File: src/rtl/keypad_entry_ctrl.sv
// Keypad front end for the ATM stage: assembles a 4-digit account number and
// a 1-digit PIN, hands them off for authentication, and tracks session/lockout.
module keypad_entry_ctrl #(
  parameter int TIMEOUT_CYCLES = 1000,
  parameter int MAX_TRIES      = 3
) (
  input  logic        clk,
  input  logic        rst_n,
  input  logic        key_valid,
  input  logic [3:0]  key_code,
  input  logic        auth_done,
  input  logic        auth_ok,
  input  logic        session_end,
  output logic [11:0] acc_number,
  output logic [3:0]  pin,
  output logic        cred_valid,
  output logic        session_active,
  output logic        locked,
  output logic        entry_error,
  output logic        timeout,
  output logic [2:0]  digit_count
);

  localparam int TW = (TIMEOUT_CYCLES > 1) ? $clog2(TIMEOUT_CYCLES) : 1;
  localparam int FW = $clog2(MAX_TRIES + 1);

  typedef enum logic [2:0] {
    S_IDLE, S_ACC, S_PIN, S_SUBMIT, S_SESSION, S_LOCKED
  } state_t;

  state_t        state;
  logic [13:0]   acc;
  logic [TW-1:0] idle_cnt;
  logic [FW-1:0] fail_cnt;

  logic        is_digit, is_clear, is_enter, is_cancel, is_illegal;
  logic        in_entry, sub_auth, idle_hit, cancel_go, tmo_go, end_go;
  logic [13:0] acc_shift;

  assign is_digit   = (key_code <= 4'd9);
  assign is_clear   = (key_code == 4'hA);
  assign is_enter   = (key_code == 4'hB);
  assign is_cancel  = (key_code == 4'hC);
  assign is_illegal = (key_code >= 4'hD);

  // At most 3 digits are held when a new one is shifted in, so 14 bits never overflow.
  assign acc_shift = acc * 14'd10 + {10'd0, key_code};

  assign in_entry = (state == S_ACC) || (state == S_PIN) || (state == S_SUBMIT);
  assign sub_auth = (state == S_SUBMIT) && auth_done;
  assign idle_hit = (idle_cnt == TW'(TIMEOUT_CYCLES - 1));

  // Abandon paths all land in IDLE with every field cleared; a pending
  // authentication result outranks both, and any key suppresses the timeout.
  assign cancel_go = in_entry && key_valid && is_cancel && !sub_auth;
  assign tmo_go    = in_entry && !key_valid && idle_hit && !sub_auth;
  assign end_go    = (state == S_SESSION) && session_end;

  always_ff @(posedge clk or negedge rst_n) begin
    if (!rst_n) begin
      state          <= S_IDLE;
      acc            <= '0;
      acc_number     <= '0;
      pin            <= '0;
      digit_count    <= '0;
      idle_cnt       <= '0;
      fail_cnt       <= '0;
      cred_valid     <= 1'b0;
      session_active <= 1'b0;
      locked         <= 1'b0;
      entry_error    <= 1'b0;
      timeout        <= 1'b0;
    end else begin
      cred_valid  <= 1'b0;
      entry_error <= 1'b0;
      timeout     <= 1'b0;
      if (key_valid || !in_entry) idle_cnt <= '0;
      else                        idle_cnt <= idle_cnt + TW'(1);

      case (state)
        S_IDLE: begin
          if (key_valid && is_digit) begin
            acc         <= {10'd0, key_code};
            digit_count <= 3'd1;
            state       <= S_ACC;
          end
        end
        S_ACC: begin
          if (key_valid) begin
            if (is_digit) begin
              if (digit_count < 3'd4) begin
                acc         <= acc_shift;
                digit_count <= digit_count + 3'd1;
              end else begin
                entry_error <= 1'b1;
              end
            end else if (is_enter) begin
              if (digit_count == 3'd4 && acc <= 14'd4095) begin
                acc_number  <= acc[11:0];
                acc         <= '0;
                pin         <= '0;
                digit_count <= '0;
                state       <= S_PIN;
              end else begin
                entry_error <= 1'b1;
                acc         <= '0;
                digit_count <= '0;
              end
            end else if (is_clear) begin
              acc         <= '0;
              digit_count <= '0;
            end else if (is_illegal) begin
              entry_error <= 1'b1;
            end
          end
        end
        S_PIN: begin
          if (key_valid) begin
            if (is_digit) begin
              if (digit_count == 3'd0) begin
                pin         <= key_code;
                digit_count <= 3'd1;
              end else begin
                entry_error <= 1'b1;
              end
            end else if (is_enter) begin
              if (digit_count == 3'd1) begin
                cred_valid <= 1'b1;
                state      <= S_SUBMIT;
              end else begin
                entry_error <= 1'b1;
              end
            end else if (is_clear) begin
              pin         <= '0;
              digit_count <= '0;
            end else if (is_illegal) begin
              entry_error <= 1'b1;
            end
          end
        end
        S_SUBMIT: begin
          if (auth_done) begin
            idle_cnt <= '0;
            if (auth_ok) begin
              session_active <= 1'b1;
              fail_cnt       <= '0;
              state          <= S_SESSION;
            end else if (fail_cnt >= FW'(MAX_TRIES - 1)) begin
              fail_cnt <= fail_cnt + FW'(1);
              locked   <= 1'b1;
              state    <= S_LOCKED;
            end else begin
              fail_cnt    <= fail_cnt + FW'(1);
              pin         <= '0;
              digit_count <= '0;
              state       <= S_PIN;
            end
          end
        end
        S_SESSION: ;
        S_LOCKED:  ;
        default:   state <= S_IDLE;
      endcase

      if (cancel_go || tmo_go || end_go) begin
        acc            <= '0;
        acc_number     <= '0;
        pin            <= '0;
        digit_count    <= '0;
        idle_cnt       <= '0;
        session_active <= 1'b0;
        timeout        <= tmo_go;
        state          <= S_IDLE;
      end
    end
  end

endmodule

File: config.mk
export PLATFORM = asap7
export DESIGN_NAME = keypad_entry_ctrl
export DESIGN_NICKNAME = d
export VERILOG_FILES = /design/src/rtl/keypad_entry_ctrl.sv
export SDC_FILE = /design/constraint.sdc
export NUM_CORES = 1
export LEC_CHECK = 0
export BUFFER_PORTS_ARGS = -buffer_cell BUFx4_ASAP7_75t_R
export CAP_MARGIN = 10
export CORE_MARGIN = 1.2
export CORE_UTILIZATION = 60
export CORNER = BC
export CTS_BUF_LIST = BUFx8_ASAP7_75t_R
export DETAILED_ROUTE_END_ITERATION = 10
export MAX_ROUTING_LAYER = M5
export PLACE_DENSITY = 0.81
export SYNTH_ARGS = -nofsm -noshare
export SYNTH_HDL_FRONTEND = slang
export SYNTH_SLANG_ARGS = --single-unit
export TNS_END_PERCENT = 50
File: constraint.sdc
# times in ps, capacitances in fF
create_clock -name clk -period 985 [get_ports clk]
set_input_delay 98.5 -clock clk [delete_from_list [all_inputs] [get_ports clk]]
set_output_delay 98.5 -clock clk [all_outputs]
set_load 10 [all_outputs]
==> impl_metrics.csv, run 1 <==
group,metric,value,unit
run_status,outcome,"finished clean",
finish,final_common_cell,"INVx1",
pwr,powerDensity,9460,nW/um^2
detailed_routing,routed_wl,1050,um
min_path,min_path_type,"register to register",
detailed_routing,antenna_left,0,
detailed_routing,first_iter_violations,99,
global_route,grt_usage,11.4,%
logic_synthesis,synth_warnings,1,
critical_path,cp.arrival,398,ps
floorplanning,io_pins,34,
pwr,peakVddDrop,2.79,mV
place,port_buffers,33,
logic_synthesis,ys_seq_area_share,34.7,%
sta,fin_crit,373,ps
detailed_routing,drc,0,
finish,finalNonFillerCells,570,
cts,cts_resized,0,
place,dp.cells,562,
critical_path,crit_path_end_kind,"register",
global_route,grt_pass1_vias,3733,
detailed_routing,avgRoutedWirePerCell,1.84,um
sta,relSlewSlack,46.3,%
detailed_routing,dr_total_vias,4037,
detailed_routing,viasPerCell,7.08,
logic_synthesis,synth-seq-cells,53,
critical_path,worstPathMaxFanout,9,
pwr,p_sw_share,47.6,%
cts,cts_root_buf,"BUFx8",
pwr,finalPower,0.609,mW
sta,fin_hold_ws,40.2,ps
critical_path,crit_required,1010,ps
run,cap_violations,0,
place,finalWeightedCongestion,0.608,
cts,cts.sinks,53,
pwr,power_frac_seq,23.4,%
critical_path,rr_startpoint,"acc[6]$_DFFE_PN0P_",
logic_synthesis,netlist_area,58.0,um^2
critical_path,crit_type,"register to register",
sta,setup_viol,0,
floorplanning,die-area,150,um^2
logic_synthesis,synthXorXnorAreaFrac,10.1,%
logic_synthesis,syn_inst,436,
place,dpl.hpwl,778,um
floorplanning,die_w,12.2,um
critical_path,r2r_setup_slack,612,ps
critical_path,cp_num_buf_inv,1,
logic_synthesis,synthAdderAreaFrac,1.99,%
critical_path,critPathLaunchType,"register",
logic_synthesis,synth-compound-area-share,20.4,%
sta,finalCritPeriodShare,37.8,%
critical_path,slowest_stage,"FAx1",
detailed_routing,drtPass1Iterations,4,
critical_path,startpoint,"acc[6]$_DFFE_PN0P_",
global_route,grt_pass1_wl,1760,um
critical_path,cpLargestDelayFamily,"adder cells",
floorplanning,dieHeight,12.2,um
sta,fin_skew,2.96,ps
logic_synthesis,synth_cell_type_count,38,
pwr,pwr-share-clk,9.3,%
cts,cts-hold-fix-buffers,0,
finish,layout_common_cells,"55 x INVx1, 53 x DFFASRHQNx1, 53 x TIEHIx1, 37 x NAND2x1, 33 x BUFx4",
critical_path,cp-endpoint,"acc[12]$_DFFE_PN0P_",
finish,syn2layout_area_growth,11.1,%
pwr,leakage,33.6,nW
critical_path,path_cells,"INVx1 -> FAx1 -> OR4x1 -> OAI21x1 -> FAx1 -> OR3x1 -> XOR2x2 -> AO31x2",
pwr,p_int,0.319,mW
logic_synthesis,avgSynthCellArea,0.133,um^2
critical_path,reg2reg_depth,8,
critical_path,crit_top_cell,"FAx1",
finish,n_antenna_cell,0,
cts,cts_buffer_depth,2,
critical_path,r2r-end,"acc[12]$_DFFE_PN0P_",
finish,nets,514,
detailed_routing,top_layer,"M5",
cts,cts_made_buffers,5,
pwr,p_switching,0.290,mW
critical_path,cp.depth,8,
detailed_routing,wl_m2,394,um
pwr,power_frac_comb,67.4,%
sta,fin_tns_setup,0,ps
cts,cts_tree,"done",
sta,hold_violations,0,
sta,worst_pin_slew,172,ps
finish,layout-drive-gt1-share,27.0,%
floorplanning,initial_utilization,62.8,%
logic_synthesis,synth-simple-area-share,24.0,%
critical_path,cpPeakStageDelay,73,ps
global_route,overflow,0,
sta,maxSlewViolCount,0,
floorplanning,rows,35,
global_route,grt_max_degree,54,
cts,cts_htree_levels,2,
sta,fmax,2.68,GHz
cts,path_clk_slew,16,ps
cts,worst_skew_pair.late_latency,39,ps
detailed_routing,wl_m3,546,um
sta,rsz0062_at_grt,"false",
cts,post-cts-setup-buffer-count,0,
floorplanning,core,92.4,um^2
logic_synthesis,synth_comb_area_leader,"simple AND/OR/NAND/NOR gates",
detailed_routing,route.m4.wl,85,um
-- kinds of logic (layout without fill, tap and decap cells) --
kind of cell | Yosys count | in the layout
DFF | 53 | 53
adders and majority gates | 6 | 6
other | 1 | 53
xor gates and xnor gates | 36 | 36
buffers and inverters | 84 | 96
AOI/OAI and AO/OA | 103 | 103
and+or+nand+nor | 153 | 153
-- synthesized netlist by cell type --
cell type,count,area [um^2]
NAND2x2,1,0.146
AND5x1,5,0.583
NOR3x1,2,0.321
OR4x1,4,0.408
OAI22x1,7,1.02
AO22x1,4,0.525
TIEHIx1,1,0.0437
AO22x2,2,0.292
OA21x2,15,1.53
BUFx6f,7,1.02
DFFASRHQNx1,53,20.1
OR2x2,13,1.14
OA211x2,19,2.22
NAND2x1,37,3.24
BUFx3,1,0.0875
XOR2x1,2,0.350
AOI22x1,2,0.292
INVx1,55,2.41
AND2x2,9,0.787
AND3x1,23,2.01
NOR2x1,32,2.80
MAJx2,1,0.131
FAx1,5,1.02
AO31x2,2,0.467
AND4x1,6,0.612
AOI21x1,6,0.700
XNOR2x1,3,0.525
BUFx2,21,1.53
AO21x1,28,2.45
OAI21x1,9,1.05
XNOR2x2,21,3.37
AO32x1,4,0.467
OA221x2,1,0.233
OR3x1,19,1.66
OR5x1,2,0.233
AO221x1,3,0.437
XOR2x2,10,1.60
AOI211x1,1,0.175
-- worst reg2reg max path, delay by kind of cell (launching register included) --
family,cells,stage delay [ps]
flops,1,67
simple gates,2,78
compound gates,2,25
fa+ha+maj,2,134
buf+inv,1,29
xor+xnor,1,27
-- state kept, by name (all words and copies together) (netlist names) --
register,cells
acc,14
acc_number,12
idle_cnt,10
pin,4
digit_count,3
state,3
fail_cnt,2
cred_valid,1
entry_error,1
locked,1
session_active,1
timeout,1
-- layout make-up --
class / count / area (um^2)
Clock buffer: 5 / 0.875
Clock inverter: 3 / 0.510
Fill cell: 497 / 28.0
Inverter: 55 / 2.41
Multi-Input combinational cell: 298 / 32.8
Sequential cell: 53 / 20.1
Tap cell: 70 / 2.04
Tie cell: 53 / 2.32
Timing Repair Buffer: 33 / 3.37
-- how the worst min path moves through the flow --
stage,startpoint,to,slack [ps],cells after the start
3_3_place_gp,acc[13]$_DFFE_PN0P_,acc[13]$_DFFE_PN0P_,38,1
3_5_place_dp,acc[13]$_DFFE_PN0P_,acc[13]$_DFFE_PN0P_,39,1
4_1_cts,acc[13]$_DFFE_PN0P_,acc[13]$_DFFE_PN0P_,39,1
5_1_grt,acc[13]$_DFFE_PN0P_,acc[13]$_DFFE_PN0P_,40,1
2_1_floorplan,acc[13]$_DFFE_PN0P_,acc[13]$_DFFE_PN0P_,36,1
6_report,acc[13]$_DFFE_PN0P_,acc[13]$_DFFE_PN0P_,40,1
-- layer usage --
layer	vias up	GRT usage, %
M5	0	1.73
M6	0	-
M4	23	1.89
M1	1518	-
M3	207	18.5
M7	-	-
M2	2289	20.2
-- stage by stage --
| stage | setup slack (ps) | utilization (%) | cell area, um^2 |
|---|---|---|---|
| 2_1_floorplan | 630 | - | 60.2 |
| 3_3_place_gp | 625 | 68.2 | 63.0 |
| 3_5_place_dp | 617 | 68.2 | 63.0 |
| 4_1_cts | 614 | 69.7 | 64.4 |
| 5_1_grt | 595 | 69.7 | 64.4 |
| 6_report | 612 | 69.7 | 64.4 |
-- power groups by stage --
stage                     combinational, mW  sequential [mW]  clock, mW
after floorplan                       0.401            0.117          0
after global placement                0.405            0.143          0
after detailed placement              0.409            0.144          0
after CTS                             0.410            0.142     0.0571
after global routing                  0.425            0.145     0.0595
final                                 0.410            0.142     0.0565
Power figures use the tool's default switching activity.
==> inputs of run 2 (changes only) <==
- ABC_AREA: not set -> 1
- clock period: 985 -> 345 ps (I/O delays scaled with it)
==> run 2 against run 1 <==
Effect of this change: die area grew 0.70%; synthesized area is 0.88% higher; clock power increased to 2.7 times the previous value; non-clock buffer count grew 8; synthesized cell count is 5.5% higher; clock skew is 0.54 ps higher; largest power group unchanged; highest routed layer unchanged.
==> impl_metrics.csv, run 2 <==
group,metric,value,unit
detailed_routing,viasPerCell,6.45,
sta,worst_pin_slew,99.7,ps
sta,fin_crit,325,ps
detailed_routing,dr_total_vias,3967,
critical_path,cp_num_buf_inv,1,
global_route,grt_pass1_vias,3754,
critical_path,critPathLaunchType,"register",
critical_path,path_cells,"XNOR2x2 -> NOR2x1 -> INVx1 -> FAx1 -> NAND3x1 -> NOR2x1 -> NAND2x1 -> NOR2x1 -> NAND2x1 -> NOR2x1 -> NAND3x1 -> NAND2x1 -> OAI21x1",
place,pre_cts_slack,26.3,ps
sta,hold_violations,0,
pwr,peakVddDrop,10.6,mV
cts,cts_root_buf,"BUFx8",
global_route,grt_max_degree,54,
logic_synthesis,synth_commonest_cells,"83 x INVx1, 53 x DFFASRHQNx1, 44 x NAND2x1",
logic_synthesis,synth_cell_type_count,38,
critical_path,cpPeakStageDelay,56,ps
finish,layout-drive-gt1-share,23.6,%
finish,largestRegisters,"acc x14, acc_number x12, idle_cnt x10",
cts,cts_htree_levels,2,
global_route,grt_usage,10.8,%
sta,fin_skew,3.50,ps
cts,cts_buffer_depth,2,
cts,path_clk_slew,17,ps
global_route,grt_pass1_wl,1690,um
sta,maxSlewViolCount,0,
pwr,power_frac_seq,20.8,%
pwr,p_int,0.801,mW
logic_synthesis,netlist_area,58.5,um^2
pwr,pwr-share-clk,9.4,%
critical_path,crit_top_cell,"NOR2x1",
logic_synthesis,synthArstFlopShare,100,%
finish,layout_common_cells,"83 x INVx1, 53 x DFFASRHQNx1, 53 x TIEHIx1, 44 x NAND2x1, 38 x AND3x1",
min_path,min_path_type,"input port to asynchronous set/reset pin",
sta,finalCritPeriodShare,94.1,%
cts,post-cts-setup-buffer-count,0,
floorplanning,rows,36,
detailed_routing,wl_m3,526,um
logic_synthesis,yosysMostFrequentCell,"INVx1",
detailed_routing,first_iter_violations,40,
run,cap_violations,0,
critical_path,cp.arrival,349,ps
sta,relSlewSlack,68.8,%
logic_synthesis,synth.top_cell.area_share,34.4,%
finish,largest_register,"acc",
cts,cts_made_buffers,5,
global_route,overflow,0,
place,finalWeightedCongestion,0.630,
place,dp.cells,607,
detailed_routing,route.m4.wl,79,um
finish,largest_reg_flops,14,
detailed_routing,avgRoutedWirePerCell,1.62,um
logic_synthesis,synth_area_leaders,"DFFASRHQNx1 34%, NAND2x1 6.6%, INVx1 6.2%",
place,port_buffers,33,
sta,setup_viol,0,
cts,cts.sinks,53,
cts,cts-hold-fix-buffers,0,
pwr,p_sw_share,50.6,%
floorplanning,io_pins,34,
sta,fmax,3.08,GHz
detailed_routing,drtPass1Iterations,4,
critical_path,worstPathMaxFanout,3,
pwr,power_frac_comb,69.8,%
pwr,p_switching,0.821,mW
logic_synthesis,synthFlopType,"DFFASRHQNx1",
finish,final_common_cell,"INVx1",
floorplanning,core,95.5,um^2
critical_path,slowest_stage,"FAx1",
cts,cts_tree,"done",
logic_synthesis,yosys.area.top_type,"DFFASRHQNx1",
detailed_routing,antenna_left,0,
finish,nets,557,
run_status,outcome,"finished clean",
cts,cts_resized,0,
detailed_routing,wl_m2,370,um
logic_synthesis,synth-seq-cells,53,
critical_path,crit_type,"register to register",
detailed_routing,drc,0,
logic_synthesis,ys_seq_area_share,34.4,%
critical_path,crit_required,369,ps
finish,finalNonFillerCells,615,
detailed_routing,routed_wl,994,um
floorplanning,die-area,151,um^2
finish,syn2layout_area_growth,13.4,%
sta,fin_tns_setup,0,ps
pwr,leakage,35.9,nW
floorplanning,initial_utilization,61.2,%
place,dpl.hpwl,804,um
critical_path,crit_path_end_kind,"register",
sta,setup_slack,20.3,ps
pwr,powerDensity,24500,nW/um^2
floorplanning,dieHeight,12.3,um
logic_synthesis,avgSynthCellArea,0.127,um^2
cts,worst_skew_pair.late_latency,39,ps
finish,n_antenna_cell,0,
logic_synthesis,syn_inst,460,
logic_synthesis,synth_warnings,1,
sta,rsz0062_at_grt,"false",
floorplanning,die_w,12.3,um
critical_path,cpLargestDelayFamily,"simple AND/OR/NAND/NOR gates",
-- run 2: worst reg2reg max path, stage by stage, from the launching register on --
cell and delay (ps):
DFFASRHQNx1 50, XNOR2x2 31, NOR2x1 11, INVx1 12
FAx1 56, NAND3x1 31, NOR2x1 17, NAND2x1 16
NOR2x1 16, NAND2x1 18, NOR2x1 15, NAND3x1 17
NAND2x1 10, OAI21x1 10
-- run 2: final timing paths --
kind	from	endpoint	slack [ps]	cells past startpoint
worst max-delay path	acc[1]$_DFFE_PN0P_	acc[12]$_DFFE_PN0P_	20	13
worst min-delay path	rst_n	acc_number[9]$_DFFE_PN0P_	9	1
worst max register to register	acc[1]$_DFFE_PN0P_	acc[12]$_DFFE_PN0P_	20	13
worst min register to register	locked$_DFFE_PN0P_	locked$_DFFE_PN0P_	38	1
max in group asynchronous	rst_n	digit_count[1]$_DFFE_PN0P_	310	1
min in group clk	key_valid	entry_error$_DFF_PN0_	17	2
-- run 2: cell type report --
cell class                 count  area [um^2]
multi-input combinational    303         32.9
fill                         496         29.2
sequential                    53         20.1
timing repair buffer          41         4.07
inverter                      85         3.75
tie                           53         2.32
tap                           72         2.10
clock buffer                   5        0.875
clock inverter                 3        0.248
-- run 2: power groups by stage --
stage	combinational [mW]	clock [mW]	sequential, mW
finish	1.13	0.152	0.337
global route	1.18	0.160	0.343
CTS	1.13	0.154	0.339
detailed placement	1.13	0	0.343
global placement	1.12	0	0.341
floorplan	1.02	0	0.325
-- run 2: metrics by stage --
| stage | hold WS [ps] | instance area, um^2 | total power [mW] | util (%) |
|---|---|---|---|---|
| 4_1_cts | 13.0 | 66.3 | 1.63 | 69.4 |
| 6_report | 8.71 | 66.3 | 1.62 | 69.4 |
| 5_1_grt | 10.8 | 66.3 | 1.68 | 69.4 |
| 3_5_place_dp | 37.8 | 65.2 | 1.47 | 68.2 |
| 3_3_place_gp | 37.2 | 65.2 | 1.46 | 68.2 |
| 2_1_floorplan | 17.6 | 60.8 | 1.35 | - |
-- run 2: cell families after synthesis --
group | Yosys count | synth area share, %
AOI/OAI and AO/OA | 92 | 17.3
xor gates and xnor gates | 30 | 8.23
adders and majority gates | 6 | 1.97
buffers and inverters | 103 | 9.37
DFF | 53 | 34.4
other | 1 | 0.0748
and+or+nand+nor | 175 | 28.7
-- run 2: routing by layer --
metal | track usage [%] | share of wire (%) | vias up
M1 | - | - | 1565
M3 | 18.0 | 53 | 201
M2 | 19.2 | 37 | 2184
M7 | - | 0 | -
M4 | 1.32 | 7.9 | 17
M5 | 1.58 | 1.8 | 0
M6 | - | 0 | 0
==> inputs of run 3 (changes only) <==
- CORE_UTILIZATION: 60 -> 53
- PLACE_DENSITY: 0.81 -> 0.74
==> run 3 against run 2 <==
Effect of this change: cell area about the same; first-iteration DRC count is 85% higher; non-clock buffer count did not move; wire length shrank 0.30%; die area rose by 11%; sequential power about the same; clock power shrank 5%; core utilization fell by 7.4 points; global-route usage down 0.79 points; power down 0.63%; combinational power about the same; via count is 0.33% lower; critical endpoint is now acc[13]$_DFFE_PN0P_.
==> impl_metrics.csv, run 3 (synthesized netlist as in run 2, its figures left out) <==
group,metric,value,unit
run_status,outcome,"finished clean",
sta,setup_slack,22.3,ps
detailed_routing,avgRoutedWirePerCell,1.60,um
detailed_routing,antenna_left,0,
sta,worst_pin_slew,102,ps
sta,maxSlewViolCount,0,
min_path,min_path_type,"input port to asynchronous set/reset pin",
detailed_routing,drtPass1Iterations,4,
place,pre_cts_slack,28.3,ps
critical_path,worstPathMaxFanout,6,
finish,largest_reg_flops,14,
global_route,overflow,0,
detailed_routing,wl_m3,498,um
detailed_routing,route.m4.wl,76,um
cts,cts_tree,"done",
pwr,power_frac_seq,21.0,%
place,port_buffers,33,
global_route,grt_pass1_wl,1720,um
pwr,power_frac_comb,70.1,%
sta,fmax,3.10,GHz
run,cap_violations,0,
cts,post-cts-setup-buffer-count,0,
sta,fin_crit,323,ps
detailed_routing,viasPerCell,6.39,
floorplanning,die-area,167,um^2
cts,cts_root_buf,"BUFx8",
finish,final.fill_count,586,
floorplanning,rows,38,
detailed_routing,drc,0,
pwr,pwr-share-clk,9.0,%
pwr,peakVddDrop,8.70,mV
cts,cts.sinks,53,
detailed_routing,routed_wl,991,um
pwr,p_int,0.798,mW
pwr,p_sw_share,50.5,%
sta,fin_tns_setup,0,ps
floorplanning,io_pins,34,
cts,cts_buffer_depth,2,
global_route,grt_usage,10.0,%
sta,relSlewSlack,68.2,%
detailed_routing,wl_m2,393,um
pwr,leakage,35.8,nW
critical_path,crit_type,"register to register",
cts,cts_made_buffers,5,
cts,worst_skew_pair.late_latency,38,ps
critical_path,critPathLaunchType,"register",
critical_path,cp.arrival,347,ps
detailed_routing,first_iter_violations,74,
cts,cts-hold-fix-buffers,0,
critical_path,r2r_setup_slack,22,ps
cts,path_clk_slew,14,ps
detailed_routing,dr_total_vias,3954,
finish,final_common_cell,"INVx1",
global_route,grt_max_degree,54,
cts,cts_htree_levels,2,
floorplanning,core,107,um^2
sta,setup_viol,0,
finish,syn2layout_area_growth,13.4,%
pwr,p_switching,0.813,mW
floorplanning,dieHeight,12.9,um
global_route,grt_pass1_vias,3785,
finish,n_antenna_cell,0,
floorplanning,die_w,12.9,um
sta,fin_skew,3.07,ps
cts,cts_resized,0,
finish,largestRegisters,"acc x14, acc_number x12, idle_cnt x10",
floorplanning,initial_utilization,54.7,%
finish,largest_register,"acc",
critical_path,crit_required,369,ps
critical_path,crit_path_end_kind,"register",
pwr,powerDensity,24300,nW/um^2
place,finalWeightedCongestion,0.642,
finish,layout_common_cells,"84 x INVx1, 53 x DFFASRHQNx1, 53 x TIEHIx1, 44 x NAND2x1, 38 x AND3x1",
sta,rsz0062_at_grt,"false",
place,dpl.hpwl,788,um
finish,nets,557,
sta,hold_violations,0,
finish,layout-drive-gt1-share,23.4,%
sta,finalCritPeriodShare,93.5,%
[run 3: power by group through the flow]
stage               clock network, mW  logic, mW  registers (mW)
finish                          0.144       1.13           0.338
global route                    0.154       1.18           0.343
CTS                             0.147       1.13           0.339
detailed placement                  0       1.13           0.343
global placement                    0       1.12           0.342
floorplan                           0       1.02           0.325
[run 3: per-layer routing]
metal	vias to the layer above	track usage, %	share of wire (%)
M1	1566	-	-
M2	2201	17.6	40
M3	167	16.1	50
M4	20	1.84	7.7
M5	0	1.85	2.2
M6	0	-	0
M7	-	-	0
[run 3: worst paths after layout]
check	startpoint	end	cells after the start
max in group asynchronous	rst_n	idle_cnt[8]$_DFF_PN0_	1
worst max register to register	acc[4]$_DFFE_PN0P_	acc[13]$_DFFE_PN0P_	12
worst max-delay path	acc[4]$_DFFE_PN0P_	acc[13]$_DFFE_PN0P_	12
worst min register to register	locked$_DFFE_PN0P_	locked$_DFFE_PN0P_	1
min in group clk	key_valid	cred_valid$_DFF_PN0_	2
worst min-delay path	rst_n	acc_number[8]$_DFFE_PN0P_	1
[run 3: worst max-delay path, stage by stage, from the launching register on]
cell and delay, ps:
DFFASRHQNx1 63, AND2x2 26, OR2x2 18, FAx1 53, NAND3x1 30, NOR2x1 17
NAND2x1 16, NOR2x1 15, NAND2x1 19, NOR2x1 15, NAND3x1 16, OAI21x1 10
OAI21x1 10
[run 3: final cells by class]
class | count | area, um^2 | area share, %
flip-flops and latches | 53 | 20.1 | 30.3
tie cells | 53 | 2.32 | 3.49
repair buffers | 41 | 4.07 | 6.13
clock buffers | 5 | 0.875 | 1.32
multi-input cells | 303 | 32.9 | 49.5
clock inverters | 3 | 0.160 | 0.242
well taps | 76 | 2.22 | 3.34
inverters | 85 | 3.75 | 5.65
[run 3: metrics by stage]
step | hold slack, ps | std cells | power [mW] | area [um^2] | util, %
floorplan | 17.6 | 512 | 1.35 | 60.8 | -
global placement | 37.2 | 611 | 1.47 | 65.3 | 61.1
detailed placement | 37.9 | 611 | 1.47 | 65.3 | 61.1
CTS | 14.1 | 619 | 1.62 | 66.3 | 62.0
global route | 12.4 | 619 | 1.67 | 66.3 | 62.0
finish | 10.3 | 619 | 1.61 | 66.3 | 62.0
